File: src/rtl/bilbo_uart_pkg.sv
// Shared UART constants for the bilbo board: bit timing and receiver FSM state encoding.
package bilbo_uart_pkg;

    // 50 MHz / 115200 baud, rounded; also used by the transmit-side bit-clock divider.
    localparam int unsigned CLKS_PER_BIT_115200 = 434;

    typedef logic [2:0] uart_rx_state_t;

    localparam uart_rx_state_t StIdle  = 3'd0;
    localparam uart_rx_state_t StStart = 3'd1;
    localparam uart_rx_state_t StData  = 3'd2;
    localparam uart_rx_state_t StStop  = 3'd3;
    localparam uart_rx_state_t StBreak = 3'd4;

endpackage

File: src/rtl/bilbo_uart_rx_if.sv
// Byte stream from the UART receiver to the core, plus its error pulses.
interface bilbo_uart_rx_if;

    logic [7:0] rx_data;
    logic       rx_valid;
    logic       rx_ready;
    logic       frame_err;
    logic       overrun;

    // Receiver side.
    modport master (
        output rx_data,
        output rx_valid,
        output frame_err,
        output overrun,
        input  rx_ready
    );

    // Consumer side.
    modport slave (
        input  rx_data,
        input  rx_valid,
        input  frame_err,
        input  overrun,
        output rx_ready
    );

endinterface

File: src/rtl/bilbo_sync_fifo.sv
// Small synchronous FIFO with a registered head word; push and pop may coincide, even when full.
module bilbo_sync_fifo #(
    parameter int unsigned WIDTH = 8,
    parameter int unsigned DEPTH = 4
) (
    input  logic             CLOCK_50,
    input  logic             reset,
    input  logic             push_i,
    input  logic [WIDTH-1:0] wdata_i,
    input  logic             pop_i,
    output logic             full_o,
    output logic             empty_o,
    output logic [WIDTH-1:0] head_o
);

    localparam int unsigned PtrW = (DEPTH > 1) ? $clog2(DEPTH) : 1;
    localparam int unsigned CntW = $clog2(DEPTH + 1);

    logic [WIDTH-1:0] mem_q [DEPTH];
    logic [PtrW-1:0]  wr_ptr_q, wr_ptr_d;
    logic [PtrW-1:0]  rd_ptr_q, rd_ptr_d;
    logic [PtrW-1:0]  rd_ptr_nxt;
    logic [CntW-1:0]  count_q, count_d;
    logic [WIDTH-1:0] head_q, head_d;
    logic             do_push, do_pop;

    assign full_o  = (count_q == CntW'(DEPTH));
    assign empty_o = (count_q == '0);
    assign head_o  = head_q;

    assign do_pop     = pop_i & ~empty_o;
    // A pop in the same cycle frees the slot, so a push into a full FIFO still lands.
    assign do_push    = push_i & (~full_o | do_pop);
    assign rd_ptr_nxt = rd_ptr_q + PtrW'(1);

    // Pointer, occupancy and head-word next state.
    always_comb begin
        wr_ptr_d = wr_ptr_q;
        rd_ptr_d = rd_ptr_q;
        count_d  = count_q;
        head_d   = head_q;
        if (do_push) begin
            wr_ptr_d = wr_ptr_q + PtrW'(1);
        end
        if (do_pop) begin
            rd_ptr_d = rd_ptr_nxt;
        end
        case ({do_push, do_pop})
            2'b10:   count_d = count_q + CntW'(1);
            2'b01:   count_d = count_q - CntW'(1);
            default: count_d = count_q;
        endcase
        // Head only moves on pop or on push into an empty FIFO.
        if (do_pop) begin
            if (count_q > CntW'(1)) begin
                head_d = mem_q[rd_ptr_nxt];
            end else if (do_push) begin
                head_d = wdata_i;
            end
        end else if (do_push && empty_o) begin
            head_d = wdata_i;
        end
    end

    // Control state registers.
    always_ff @(posedge CLOCK_50 or posedge reset) begin
        if (reset) begin
            wr_ptr_q <= '0;
            rd_ptr_q <= '0;
            count_q  <= '0;
            head_q   <= '0;
        end else begin
            wr_ptr_q <= wr_ptr_d;
            rd_ptr_q <= rd_ptr_d;
            count_q  <= count_d;
            head_q   <= head_d;
        end
    end

    // Storage array; contents are don't-care until written.
    always_ff @(posedge CLOCK_50) begin
        if (do_push) begin
            mem_q[wr_ptr_q] <= wdata_i;
        end
    end

endmodule

File: src/rtl/bilbo_uart_rx.sv
// 8N1 UART receiver: synchronises the line, samples at bit centres and queues bytes in a FIFO.
module bilbo_uart_rx
    import bilbo_uart_pkg::*;
#(
    parameter int unsigned CLKS_PER_BIT = CLKS_PER_BIT_115200,
    parameter int unsigned FIFO_DEPTH   = 4
) (
    input  logic                   CLOCK_50,
    input  logic                   reset,
    input  logic                   rx_i,
    bilbo_uart_rx_if.master        bus
);

    localparam int unsigned CntW = $clog2(CLKS_PER_BIT);
    localparam logic [CntW-1:0] HalfLast = CntW'(CLKS_PER_BIT / 2 - 1);
    localparam logic [CntW-1:0] BitLast  = CntW'(CLKS_PER_BIT - 1);

    logic           rx_meta_q, rx_s_q;
    uart_rx_state_t state_q, state_d;
    logic [CntW-1:0] cnt_q, cnt_d;
    logic [2:0]     bit_q, bit_d;
    logic [7:0]     shift_q, shift_d;
    logic           frame_err_q, frame_err_d;
    logic           overrun_q, overrun_d;
    logic           push_req;
    logic           fifo_full, fifo_empty, pop;
    logic [7:0]     fifo_head;

    assign pop           = ~fifo_empty & bus.rx_ready;
    assign bus.rx_valid  = ~fifo_empty;
    assign bus.rx_data   = fifo_head;
    assign bus.frame_err = frame_err_q;
    assign bus.overrun   = overrun_q;

    // Two-flop synchroniser, preset to the idle-high line level.
    always_ff @(posedge CLOCK_50 or posedge reset) begin
        if (reset) begin
            rx_meta_q <= 1'b1;
            rx_s_q    <= 1'b1;
        end else begin
            rx_meta_q <= rx_i;
            rx_s_q    <= rx_meta_q;
        end
    end

    // Frame FSM: start qualification at half a bit, then one sample per bit period.
    always_comb begin
        state_d     = state_q;
        cnt_d       = cnt_q;
        bit_d       = bit_q;
        shift_d     = shift_q;
        frame_err_d = 1'b0;
        push_req    = 1'b0;
        case (state_q)
            StIdle: begin
                if (!rx_s_q) begin
                    state_d = StStart;
                    cnt_d   = '0;
                end
            end
            StStart: begin
                if (cnt_q == HalfLast) begin
                    cnt_d   = '0;
                    bit_d   = '0;
                    // A start bit gone high by mid-bit is treated as a glitch.
                    state_d = rx_s_q ? StIdle : StData;
                end else begin
                    cnt_d = cnt_q + CntW'(1);
                end
            end
            StData: begin
                if (cnt_q == BitLast) begin
                    cnt_d   = '0;
                    shift_d = {rx_s_q, shift_q[7:1]};
                    if (bit_q == 3'd7) begin
                        state_d = StStop;
                    end else begin
                        bit_d = bit_q + 3'd1;
                    end
                end else begin
                    cnt_d = cnt_q + CntW'(1);
                end
            end
            StStop: begin
                if (cnt_q == BitLast) begin
                    cnt_d = '0;
                    if (rx_s_q) begin
                        push_req = 1'b1;
                        // Re-arm at stop-bit centre so back-to-back frames are caught.
                        state_d  = StIdle;
                    end else begin
                        frame_err_d = 1'b1;
                        state_d     = StBreak;
                    end
                end else begin
                    cnt_d = cnt_q + CntW'(1);
                end
            end
            StBreak: begin
                if (rx_s_q) begin
                    state_d = StIdle;
                end
            end
            default: state_d = StIdle;
        endcase
        overrun_d = push_req & fifo_full & ~pop;
    end

    // FSM, datapath and error-pulse registers.
    always_ff @(posedge CLOCK_50 or posedge reset) begin
        if (reset) begin
            state_q     <= StIdle;
            cnt_q       <= '0;
            bit_q       <= '0;
            shift_q     <= '0;
            frame_err_q <= 1'b0;
            overrun_q   <= 1'b0;
        end else begin
            state_q     <= state_d;
            cnt_q       <= cnt_d;
            bit_q       <= bit_d;
            shift_q     <= shift_d;
            frame_err_q <= frame_err_d;
            overrun_q   <= overrun_d;
        end
    end

    bilbo_sync_fifo #(
        .WIDTH (8),
        .DEPTH (FIFO_DEPTH)
    ) u_fifo (
        .CLOCK_50 (CLOCK_50),
        .reset    (reset),
        .push_i   (push_req),
        .wdata_i  (shift_q),
        .pop_i    (pop),
        .full_o   (fifo_full),
        .empty_o  (fifo_empty),
        .head_o   (fifo_head)
    );

endmodule
File: src/flat_wrapper.sv
// flat-port wrapper written by rule: the top's interface ports become plain ports
module bilbo_uart_rx_flat import bilbo_uart_pkg::*;
#(
    parameter int unsigned CLKS_PER_BIT = CLKS_PER_BIT_115200,
    parameter int unsigned FIFO_DEPTH   = 4
)
  (CLOCK_50, reset, rx_i, bus_rx_data, bus_rx_valid, bus_frame_err, bus_overrun, bus_rx_ready);
  bilbo_uart_rx_if bus_i ();
  input  logic CLOCK_50;
  input  logic reset;
  input  logic rx_i;
  output wire logic [$bits(bus_i.rx_data)-1:0] bus_rx_data;
  output wire logic [$bits(bus_i.rx_valid)-1:0] bus_rx_valid;
  output wire logic [$bits(bus_i.frame_err)-1:0] bus_frame_err;
  output wire logic [$bits(bus_i.overrun)-1:0] bus_overrun;
  input wire logic [$bits(bus_i.rx_ready)-1:0] bus_rx_ready;
  assign bus_rx_data = bus_i.rx_data;
  assign bus_rx_valid = bus_i.rx_valid;
  assign bus_frame_err = bus_i.frame_err;
  assign bus_overrun = bus_i.overrun;
  assign bus_i.rx_ready = bus_rx_ready;
  bilbo_uart_rx #(.CLKS_PER_BIT(CLKS_PER_BIT), .FIFO_DEPTH(FIFO_DEPTH)) u_core (.CLOCK_50(CLOCK_50), .reset(reset), .rx_i(rx_i), .bus(bus_i));
endmodule
File: config.mk
export PLATFORM = ihp-sg13g2
export DESIGN_NAME = bilbo_uart_rx_flat
export DESIGN_NICKNAME = d
export VERILOG_FILES = /design/src/rtl/bilbo_uart_pkg.sv /design/src/rtl/bilbo_uart_rx_if.sv /design/src/rtl/bilbo_sync_fifo.sv /design/src/rtl/bilbo_uart_rx.sv /design/src/flat_wrapper.sv
export SDC_FILE = /design/constraint.sdc
export NUM_CORES = 1
export LEC_CHECK = 0
export ABC_CLOCK_PERIOD_IN_PS = 2300
export BUFFER_PORTS_ARGS = -buffer_cell sg13g2_buf_2
export CORE_UTILIZATION = 30
export DETAILED_ROUTE_END_ITERATION = 16
export GPL_ROUTABILITY_DRIVEN = 0
export PLACE_DENSITY = 0.55
export SKIP_CTS_REPAIR_TIMING = 1
export SYNTH_ARGS = -nofsm -noshare
export SYNTH_HDL_FRONTEND = slang
export SYNTH_HIERARCHICAL = 1
export SYNTH_SLANG_ARGS = --single-unit
export TNS_END_PERCENT = 10
File: constraint.sdc
create_clock -name CLOCK_50 -period 2.3 [get_ports CLOCK_50]
set_clock_uncertainty 0.2 [all_clocks]
set_input_delay 0.115 -clock CLOCK_50 [delete_from_list [all_inputs] [get_ports CLOCK_50]]
set_output_delay 0.115 -clock CLOCK_50 [all_outputs]
set_load 0.02 [all_outputs]
==> impl_metrics.py, run 1 <==
metrics = {
    "floorplan": {
        "core_area_mm2": 0.02130,
        "die_h_um": 183.8,
        "start_util_pct": 31.16,
        "floorplan.die_area_mm2": 0.03377,
        "die_x_um": 183.8,
        "tapCellCount": 0,
        "num_rows": 38,
        "ioPinCount": 15,
    },
    "pwr": {
        "ir_drop_v": 0.006380,
        "p_leak_nw": 893.9,
        "power_density_mw_per_mm2": 506.1,
    },
    "place": {
        "numPortBuffers": 14,
        "hpwl_um": 6979,
    },
    "timing": {
        "hold_violations": 1,
        "slew_headroom_pct": 84.56,
        "drv_fanout": 1,
        "fin_crit_sh_pct": 87.36,
        "setup_viol": 0,
        "rsz0062_at_grt": "no",
        "final.min_clock_period_ns": 2.009,
        "slew_violations": 0,
        "hold_ws_ns": -0.008304,
        "fmax_mhz": 497.7,
        "worstMarginPinSlew_ns": 0.3872,
        "tns_ns": 0,
    },
    "cts": {
        "path_clk_slew_ns": 0.03,
        "cts-buffers-inserted": 17,
        "clk_latency_ns": 0.29,
        "cts_buffer_depth": 2,
        "cts_root_buffer": "buf_8",
        "clock-sinks": 74,
        "htreeDepth": 4,
        "cts_tree": "built",
    },
    "drt": {
        "ant_nets": 0,
        "drt-total-wl_um": 9589,
        "viasPerCell": 6.013,
        "wirelength_metal2_um": 5192,
        "drc_errors": 0,
        "dr_wl_metal4_um": 115,
        "routedWlPerCell_um": 25.10,
        "vias": 2297,
        "drt-pass1-iter-count": 4,
        "routed-wl-metal3_um": 4278,
        "drtIter0Drc": 101,
    },
    "run_status": {
        "status": "complete, but fails checks",
        "violations": "negative hold slack, max-fanout violations",
    },
    "min_path": {
        "hold_class": "flop to flop",
    },
    "grt": {
        "grt_overflow": 0,
        "antenna_found_initial": 0,
        "grt_pass1_wl_um": 15820,
        "grt.total_usage_pct": 4.192,
        "grt_pass1_vias": 2535,
        "grt_max_degree": 17,
    },
    "layout": {
        "diodes": 0,
        "layout_commonest_cell": "dfrbpq_1",
        "nets": 382,
        "mostFrequentLayoutCells": "dfrbpq_1 (74), mux2_1 (57), tiehi (32)",
        "layout-drive-gt1-share_pct": 11.52,
        "area_growth_pct": 17.79,
    },
    "worst_setup_path": {
        "critPathLaunchType": "flop",
        "cp_max_fo": 8,
        "cp_data_required_time_ns": 2.27,
        "cp.arrival_ns": 1.98,
        "critPathKind": "flop to flop",
        "critPathCaptureType": "flop",
    },
    "yosys": {
        "synthCells": 301,
        "synth_area_leaders": "dfrbpq_1 (55%), mux2_1 (16%), mux4_1 (4.6%)",
        "ys_seq_area_share_pct": 54.61,
        "synth_cell_type_count": 35,
        "synth_area_mm2": 0.006639,
        "synth_seq_cells": 74,
        "syn_avg_cell_area_um2": 22.06,
        "synth_top_area_share_pct": 54.61,
        "yosysWarnings": 5,
        "synth_largest_area_cell": "dfrbpq_1",
    },
    "job": {
        "max_cap_violations": 0,
    },
}
[Yosys cell counts]
library cell  count
dfrbpq_1         74
nand3_1           7
nand3b_1          3
nor3_1            8
nand4_1           7
a22oi_1           3
xor2_1            1
a221oi_1          5
nor3_2            2
or2_2             1
mux2_1           57
a21o_1            2
nor4_1            6
nand2_1           9
xnor2_1          11
buf_1             3
nand2b_2          1
mux4_1            8
mux2_2            1
nand2b_1          9
or4_1             2
inv_8             1
and3_1            1
tiehi             1
buf_2             3
nand2_2           1
buf_8             2
o21ai_1          13
inv_1            19
buf_16            1
a21oi_1           8
and2_1            3
nor2_1           16
nor2b_1           7
nor4_2            5
[logic make-up after synthesis]
kind of cell | count (synthesis) | share of synthesized area (%)
xor gates and xnor gates | 12 | 2.624
DFF | 74 | 54.61
other | 1 | 0.1093
and+or+nand+nor | 88 | 13.39
AOI/OAI and AO/OA | 31 | 4.836
buffers and inverters | 29 | 3.963
muxes | 66 | 20.47
[stage by stage]
step | worst slack, ns | power (mW) | utilization [%] | instances | cell area (um2)
2_1_floorplan | 0.2266 | 2.444 | - | 332 | 6864
3_3_place_gp | 0.2826 | 2.501 | 32.81 | 356 | 6989
3_5_place_dp | 0.2640 | 2.502 | 32.81 | 356 | 6989
4_1_cts | 0.2426 | 3.994 | 36.48 | 379 | 7771
5_1_grt | 0.1218 | 4.107 | 36.71 | 382 | 7820
6_report | 0.2907 | 3.958 | 36.71 | 382 | 7820
[state kept, by name, summed over array words and instances (netlist names)]
signal,cells
u_core/u_fifo/head_o,8
u_core/bit_q,3
u_core/bus.overrun,1
u_core/u_fifo/rd_ptr_q,2
u_core/u_fifo/count_q,3
u_core/cnt_q,9
u_core/rx_meta_q,1
u_core/rx_s_q,1
u_core/bus.frame_err,1
u_core/u_fifo/wr_ptr_q,2
u_core/shift_q,8
u_core/state_q,3
u_core/u_fifo/mem_q,32
[layout make-up]
class / instances / area, um2
fill: 1294 / 13480
sequential: 74 / 3625
multi-input combinational: 197 / 2743
clock buffer: 17 / 749.3
timing repair buffer: 36 / 315.7
tie: 32 / 232.2
inverter: 20 / 121.6
clock inverter: 6 / 32.66
[power by group]
part | internal (mW) | switching, mW | total (mW)
combinational | 0.307 | 0.234 | 0.541
clock | 1.05 | 0.427 | 1.47
sequential | 1.87 | 0.0713 | 1.94
[layer usage]
layer	up-vias	GRT usage, %	part of all wire (%)
Metal2	994	10.41	54
Metal5	-	0	0.031
Metal1	1279	-	-
Metal3	22	6.736	45
Metal4	2	0	1.2
[final timing paths]
path | depth (start not counted) | slack [ns] | from | to
setup / recovery | 8 | 0.29 | u_core/cnt_q[3] | u_core/u_fifo/mem_q[2][4]
hold / removal | 0 | -0.008 | u_core/rx_meta_q | u_core/rx_s_q
setup reg to reg | 8 | 0.29 | u_core/cnt_q[3] | u_core/u_fifo/mem_q[2][4]
hold reg to reg | 0 | -0.008 | u_core/rx_meta_q | u_core/rx_s_q
max in group asynchronous | 5 | 1.04 | reset | u_core/shift_q[3]
min in group asynchronous | 3 | 0.32 | reset | u_core/bus.overrun
[critical path, stage by stage (launching register included)]
cell	delay, ns
dfrbpq_1	0.22
nand3b_1	0.21
or4_1	0.29
nor3_1	0.11
buf_1	0.21
inv_8	0.06
nor4_2	0.11
buf_1	0.26
mux2_1	0.22
Note: power is estimated with default switching activity, not from simulation.
==> inputs of run 2 (changes only) <==
Settings changed: SYNTH_HIERARCHICAL 1 to unset.
==> run 2 against run 1 <==
The flow still finishes with violations (negative hold slack, max-fanout violations); synthesized cell count grew 2.0%; register-to-register slack improved by 0.14 ns; global-route usage is 0.31 points higher; largest cell class unchanged.
==> impl_metrics.py, run 2 <==
metrics = {
    "floorplan": {
        "floorplan.die_area_mm2": 0.03343,
        "core_area_mm2": 0.02117,
        "start_util_pct": 30.98,
        "ioPinCount": 15,
        "die_h_um": 182.8,
        "die_x_um": 182.8,
        "tapCellCount": 0,
        "num_rows": 38,
    },
    "yosys": {
        "synth_ff_type": "dfrbpq_1",
        "yosysWarnings": 1,
        "synth_area_leaders": "dfrbpq_1 (55%), mux2_1 (15%), mux4_1 (4.6%)",
        "synth_seq_cells": 74,
        "synthTopCellsByCount": "dfrbpq_1 (74), mux2_1 (56), nand2_1 (20), nor2_1 (20), inv_1 (17)",
        "synth_area_mm2": 0.006557,
        "synth.most_common_cell": "dfrbpq_1",
        "synthCells": 307,
        "synth_largest_area_cell": "dfrbpq_1",
        "synth_top_area_share_pct": 55.29,
        "ys_seq_area_share_pct": 55.29,
        "synth_cell_type_count": 34,
        "syn_avg_cell_area_um2": 21.36,
    },
    "cts": {
        "path_clk_slew_ns": 0.03,
        "clk_latency_ns": 0.30,
        "cts_root_buffer": "buf_8",
        "cts_tree": "built",
        "htreeDepth": 4,
        "cts_buffer_depth": 2,
        "clock-sinks": 74,
        "cts-buffers-inserted": 17,
    },
    "worst_setup_path": {
        "cpPeakStageDelay_ns": 0.46,
        "r2r_slack_ns": 0.43,
        "slowest_stage": "nor3_2",
        "cp_cell_sequence": "nand2_2, nor4_2, nand4_1, nor3_2, mux2_1",
        "critPathCaptureType": "flop",
        "timing.critical_path.from": "u_core.cnt_q[5]",
        "cp.arrival_ns": 1.83,
        "rr_worst_depth": 5,
        "regToRegStartpoint": "u_core.cnt_q[5]",
        "critPathLaunchType": "flop",
        "cp_max_fo": 8,
        "critPathKind": "flop to flop",
        "rr_endpoint": "u_core.u_fifo.mem_q[3][7]",
        "cp_data_required_time_ns": 2.27,
    },
    "run_status": {
        "violations": "negative hold slack, max-fanout violations",
        "status": "complete, but fails checks",
    },
    "layout": {
        "top_regs": "u_core.u_fifo.mem_q: 32 flops, u_core.cnt_q: 9 flops",
        "area_growth_pct": 18.32,
        "nets": 384,
        "largest_register_ffs": 32,
        "mostFrequentLayoutCells": "dfrbpq_1 (74), mux2_1 (56), tiehi (32)",
        "layout_commonest_cell": "dfrbpq_1",
        "diodes": 0,
        "layout-drive-gt1-share_pct": 10.42,
        "top_register": "u_core.u_fifo.mem_q",
    },
    "min_path": {
        "min_path_cells": 0,
        "hold_path_end": "u_core.rx_s_q",
        "hold_class": "flop to flop",
        "hp-start": "u_core.rx_meta_q",
    },
    "timing": {
        "tns_ns": 0,
        "worstMarginPinSlew_ns": 0.5566,
        "slew_violations": 0,
        "final.min_clock_period_ns": 1.869,
        "fin_crit_sh_pct": 81.24,
        "slew_headroom_pct": 77.80,
        "setup_viol": 0,
        "hold_ws_ns": -0.006549,
        "hold_violations": 1,
        "drv_fanout": 1,
        "rsz0062_at_grt": "no",
        "fmax_mhz": 535.2,
    },
    "pwr": {
        "p_leak_nw": 882.6,
        "total_power_mw": 3.815,
        "ir_drop_v": 0.005219,
        "power_density_mw_per_mm2": 491.8,
    },
    "drt": {
        "viasPerCell": 6.190,
        "ant_nets": 0,
        "routedWlPerCell_um": 26.62,
        "drt-total-wl_um": 10220,
        "drc_errors": 0,
        "drt-pass1-iter-count": 4,
        "vias": 2377,
        "drtIter0Drc": 111,
    },
    "grt": {
        "grt.total_usage_pct": 4.498,
        "grt_pass1_vias": 2558,
        "grt_overflow": 0,
        "grt_pass1_wl_um": 16680,
        "grt_max_degree": 17,
        "antenna_found_initial": 0,
    },
    "place": {
        "hpwl_um": 7147,
        "numPortBuffers": 14,
    },
    "job": {
        "max_cap_violations": 0,
    },
}
[run 2: cell types whose count changed after synthesis, sizes merged, moves of 3 or more]
cell	change
and2	+3
buf	+3
inv	-3
nand2	+13
nand2b	-6
nand4	+5
nor2	+4
nor4	-7
o21ai	-3
xnor2	-3
[run 2: kinds of logic after synthesis]
group | synth area share, %
other cells | 0.1107
flops | 55.29
mux | 20.14
simple gates | 14.33
compound gates | 4.564
buf+inv | 3.127
xor+xnor | 2.435
[run 2: area by class of cell]
| cell class | instances | area, um2 |
|---|---|---|
| tie cells | 32 | 232.2 |
| repair buffers | 35 | 306.6 |
| multi-input cells | 203 | 2720 |
| flip-flops and latches | 74 | 3625 |
| inverters | 17 | 92.53 |
| clock buffers | 17 | 749.3 |
| clock inverters | 6 | 32.66 |
| fillers | 1308 | 13410 |
[run 2: layer usage]
layer	share of wire (%)	GRT usage (%)	routed length [um]	up-vias
Metal5	0	0	0	-
Metal4	1.1	0.02687	115	0
Metal3	43	7.048	4415	23
Metal2	56	11.39	5693	1069
Metal1	-	-	-	1285
[run 2: metrics by stage]
stage | utilization [%] | instance area [um2] | hold WS, ns | setup slack, ns | instances
3_5_place_dp | 32.73 | 6927 | -0.01225 | 0.4208 | 358
2_1_floorplan | - | 6782 | -0.03416 | 0.6804 | 338
3_3_place_gp | 32.73 | 6927 | -0.01548 | 0.4550 | 358
5_1_grt | 36.65 | 7758 | 0.004472 | 0.2265 | 384
6_report | 36.65 | 7758 | -0.006549 | 0.4315 | 384
4_1_cts | 36.42 | 7709 | -0.2883 | 0.3923 | 381
[run 2: critical path: cells and delay by family, from the launching register on]
family,cells,cell delay (ns)
multiplexers,1,0.26
AND/OR/NAND/NOR,4,1.07
flip-flops,1,0.21
[run 2: worst max path at each step]
stage / end / slack [ns] / cells past startpoint
3_5_place_dp: u_core.u_fifo.mem_q[3][6] / 0.42 / 5
5_1_grt: u_core.u_fifo.mem_q[3][7] / 0.23 / 5
6_report: u_core.u_fifo.mem_q[3][7] / 0.43 / 5
4_1_cts: u_core.u_fifo.mem_q[3][7] / 0.39 / 5
2_1_floorplan: u_core.u_fifo.mem_q[1][7] / 0.68 / 6
3_3_place_gp: u_core.u_fifo.mem_q[3][4] / 0.46 / 5
[run 2: power by group]
group	total [mW]	internal, mW	switching, mW
Clock	1.48	1.05	0.435
Combinational	0.424	0.241	0.183
Sequential	1.91	1.85	0.0619
Total	3.82	3.13	0.681
==> inputs of run 3 (changes only) <==
Settings changed: ABC_AREA set to 1, ABC_CLOCK_PERIOD_IN_PS 2300 to 1640, PLACE_DENSITY 0.55 to 0.56.
Clock period 2.3 ns to 1.64 ns, I/O delays scaled along.
==> run 3 against run 2 <==
The flow still finishes with violations (negative hold slack, max-fanout violations); global-route usage is 0.16 points higher; via count is 24% higher; clock power is 39% higher; cell area is 2.1% higher; clock-buffer cell count stayed put; die area is 0.54% higher; setup slack worse by 0.28 ns; cell count is 38% higher; synthesized area is 0.66% higher; synthesized cell count is 42% higher; hold slack better by 0.0013 ns; register-to-register slack worse by 0.28 ns; largest power group unchanged; highest routed layer unchanged.
==> impl_metrics.py, run 3 <==
metrics = {
    "layout": {
        "top_register": "u_core.u_fifo.mem_q",
        "layout_commonest_cell": "inv_1",
        "final_util_pct": 37.31,
        "area_growth_pct": 20.04,
        "n_fill_cell": 1353,
        "mostFrequentLayoutCells": "inv_1 (77), dfrbpq_1 (73), nand2_1 (68)",
        "largest_register_ffs": 32,
        "nets": 531,
        "layout-drive-gt1-share_pct": 11.11,
        "design_area_mm2": 0.007923,
        "diodes": 0,
        "top_regs": "u_core.u_fifo.mem_q: 32 flops, u_core.cnt_q: 9 flops",
    },
    "timing": {
        "slew_violations": 0,
        "hold_violations": 1,
        "timing.final.ws_setup_ns": 0.1511,
        "worstMarginPinSlew_ns": 0.2731,
        "hold_ws_ns": -0.005221,
        "setup_viol": 0,
        "fmax_mhz": 671.6,
        "rsz0062_at_grt": "yes",
        "fin_crit_sh_pct": 90.79,
        "drv_fanout": 1,
        "slew_headroom_pct": 89.11,
        "final.min_clock_period_ns": 1.489,
    },
    "yosys": {
        "synthTopCellsByCount": "dfrbpq_1 (74), inv_1 (71), nand2_1 (69)",
        "synth.most_common_cell": "dfrbpq_1",
        "synth_ff_type": "dfrbpq_1",
        "synth_area_leaders": "dfrbpq_1 (55%), nand2_1 (7.6%), a21oi_1 (6.3%)",
        "ys_seq_area_share_pct": 54.93,
        "synth_top_area_share_pct": 54.93,
        "yosysWarnings": 1,
        "synthCells": 437,
        "synth_largest_area_cell": "dfrbpq_1",
        "syn_avg_cell_area_um2": 15.10,
        "synth_area_mm2": 0.006601,
        "synth_cell_type_count": 26,
        "synth_seq_cells": 74,
    },
    "cts": {
        "cts_tree": "built",
        "cts_root_buffer": "buf_8",
        "clk_latency_ns": 0.29,
        "path_clk_slew_ns": 0.03,
        "cts-buffers-inserted": 17,
        "clock-sinks": 74,
        "cts_buffer_depth": 2,
        "htreeDepth": 4,
    },
    "worst_setup_path": {
        "critPathLaunchType": "flop",
        "cp_data_required_time_ns": 1.60,
        "critPathCaptureType": "flop",
        "cp_max_fo": 5,
        "cp.arrival_ns": 1.45,
        "critPathKind": "flop to flop",
    },
    "pwr": {
        "p_clk_share_pct": 35.2,
        "power_density_mw_per_mm2": 740.5,
        "ir_drop_v": 0.01021,
        "internal_power_mw": 4.469,
        "p_sw_mw": 1.397,
        "total_power_mw": 5.867,
        "p_sw_share_pct": 23.81,
        "comb_power_share_pct": 18.5,
        "p_leak_nw": 876.7,
        "p_seq_share_pct": 46.3,
    },
    "floorplan": {
        "core_area_mm2": 0.02124,
        "start_util_pct": 31.08,
        "die_h_um": 183.3,
        "die_x_um": 183.3,
        "floorplan.die_area_mm2": 0.03361,
        "ioPinCount": 15,
        "tapCellCount": 0,
        "num_rows": 38,
    },
    "drt": {
        "viasPerCell": 5.552,
        "vias": 2948,
        "drt-pass1-iter-count": 4,
        "routed-wl-metal3_um": 4579,
        "routedWlPerCell_um": 20.23,
        "dr_wl_metal4_um": 154,
        "ant_nets": 0,
        "drtIter0Drc": 145,
        "drt-total-wl_um": 10740,
        "drc_errors": 0,
        "wirelength_metal2_um": 6010,
    },
    "place": {
        "dpl-instance-area_mm2": 0.007067,
        "dpl_worst_slack_ns": 0.1382,
        "numPortBuffers": 14,
        "hpwl_um": 8334,
    },
    "grt": {
        "grt.total_usage_pct": 4.658,
        "grt_overflow": 0,
        "grt_pass1_vias": 3054,
        "antenna_found_initial": 0,
        "grt_pass1_wl_um": 17970,
        "grt_max_degree": 17,
    },
    "min_path": {
        "hold_class": "flop to flop",
    },
    "job": {
        "max_cap_violations": 0,
    },
    "run_status": {
        "status": "complete, but fails checks",
        "violations": "negative hold slack, max-fanout violations",
    },
}
-- run 3: routing by layer --
| layer | global-route usage [%] | vias up | part of all wire, % |
|---|---|---|---|
| Metal5 | 0 | - | 0 |
| Metal4 | 0 | 0 | 1.4 |
| Metal1 | - | 1609 | - |
| Metal3 | 7.351 | 39 | 43 |
| Metal2 | 11.76 | 1300 | 56 |
-- run 3: layout make-up --
class	instances	area, um2	share of cell area (%)
clock buffers	17	749.3	9.457
tie cells	32	232.2	2.931
multi-input cells	279	2440	30.80
clock inverters	6	32.66	0.4122
flip-flops and latches	74	3627	45.78
repair buffers	51	448.2	5.656
inverters	72	393.7	4.969
-- run 3: cells by family after synthesis --
logic type / count (synthesis) / synth area share (%)
AND/OR/NAND/NOR: 177 / 21.63
AO/OA/AOI/OAI: 93 / 13.24
flip-flops: 74 / 54.93
other: 1 / 0.1100
XOR/XNOR: 9 / 1.979
buffers and inverters: 83 / 8.110
-- run 3: power groups by stage --
stage | Sequential (mW) | Combinational (mW) | Clock [mW]
after floorplan | 2.76 | 0.716 | 0
after global placement | 2.73 | 1.08 | 0
after detailed placement | 2.74 | 1.10 | 0
after CTS | 2.72 | 1.10 | 2.11
after global routing | 2.73 | 1.24 | 2.18
final | 2.72 | 1.09 | 2.06
-- run 3: worst max-delay path: stages, from the launching register on --
cell and delay [ns]:
dfrbpq_1 0.18, buf_1 0.12, nand2_1 0.09, inv_1 0.04
nand3_1 0.08, o21ai_1 0.16, nand2_1 0.12, nor2_1 0.19
nand3_1 0.11, o21ai_1 0.05
-- run 3: per-stage QoR --
step / std cells / setup TNS, ns
floorplan: 468 / 0
global placement: 504 / 0
detailed placement: 504 / 0
CTS: 527 / 0
global route: 531 / -0.01311
finish: 531 / 0
-- run 3: worst paths after layout --
check | to | slack, ns | cells after the start | from
max | u_core.state_q[0] | 0.15 | 9 | u_core.cnt_q[7]
min | u_core.rx_s_q | -0.005 | 0 | u_core.rx_meta_q
max reg2reg | u_core.state_q[0] | 0.15 | 9 | u_core.cnt_q[7]
min reg2reg | u_core.rx_s_q | -0.005 | 0 | u_core.rx_meta_q
max in group asynchronous | u_core.shift_q[0] | 0.52 | 5 | reset
min in group asynchronous | u_core.bit_q[2] | 0.33 | 3 | reset
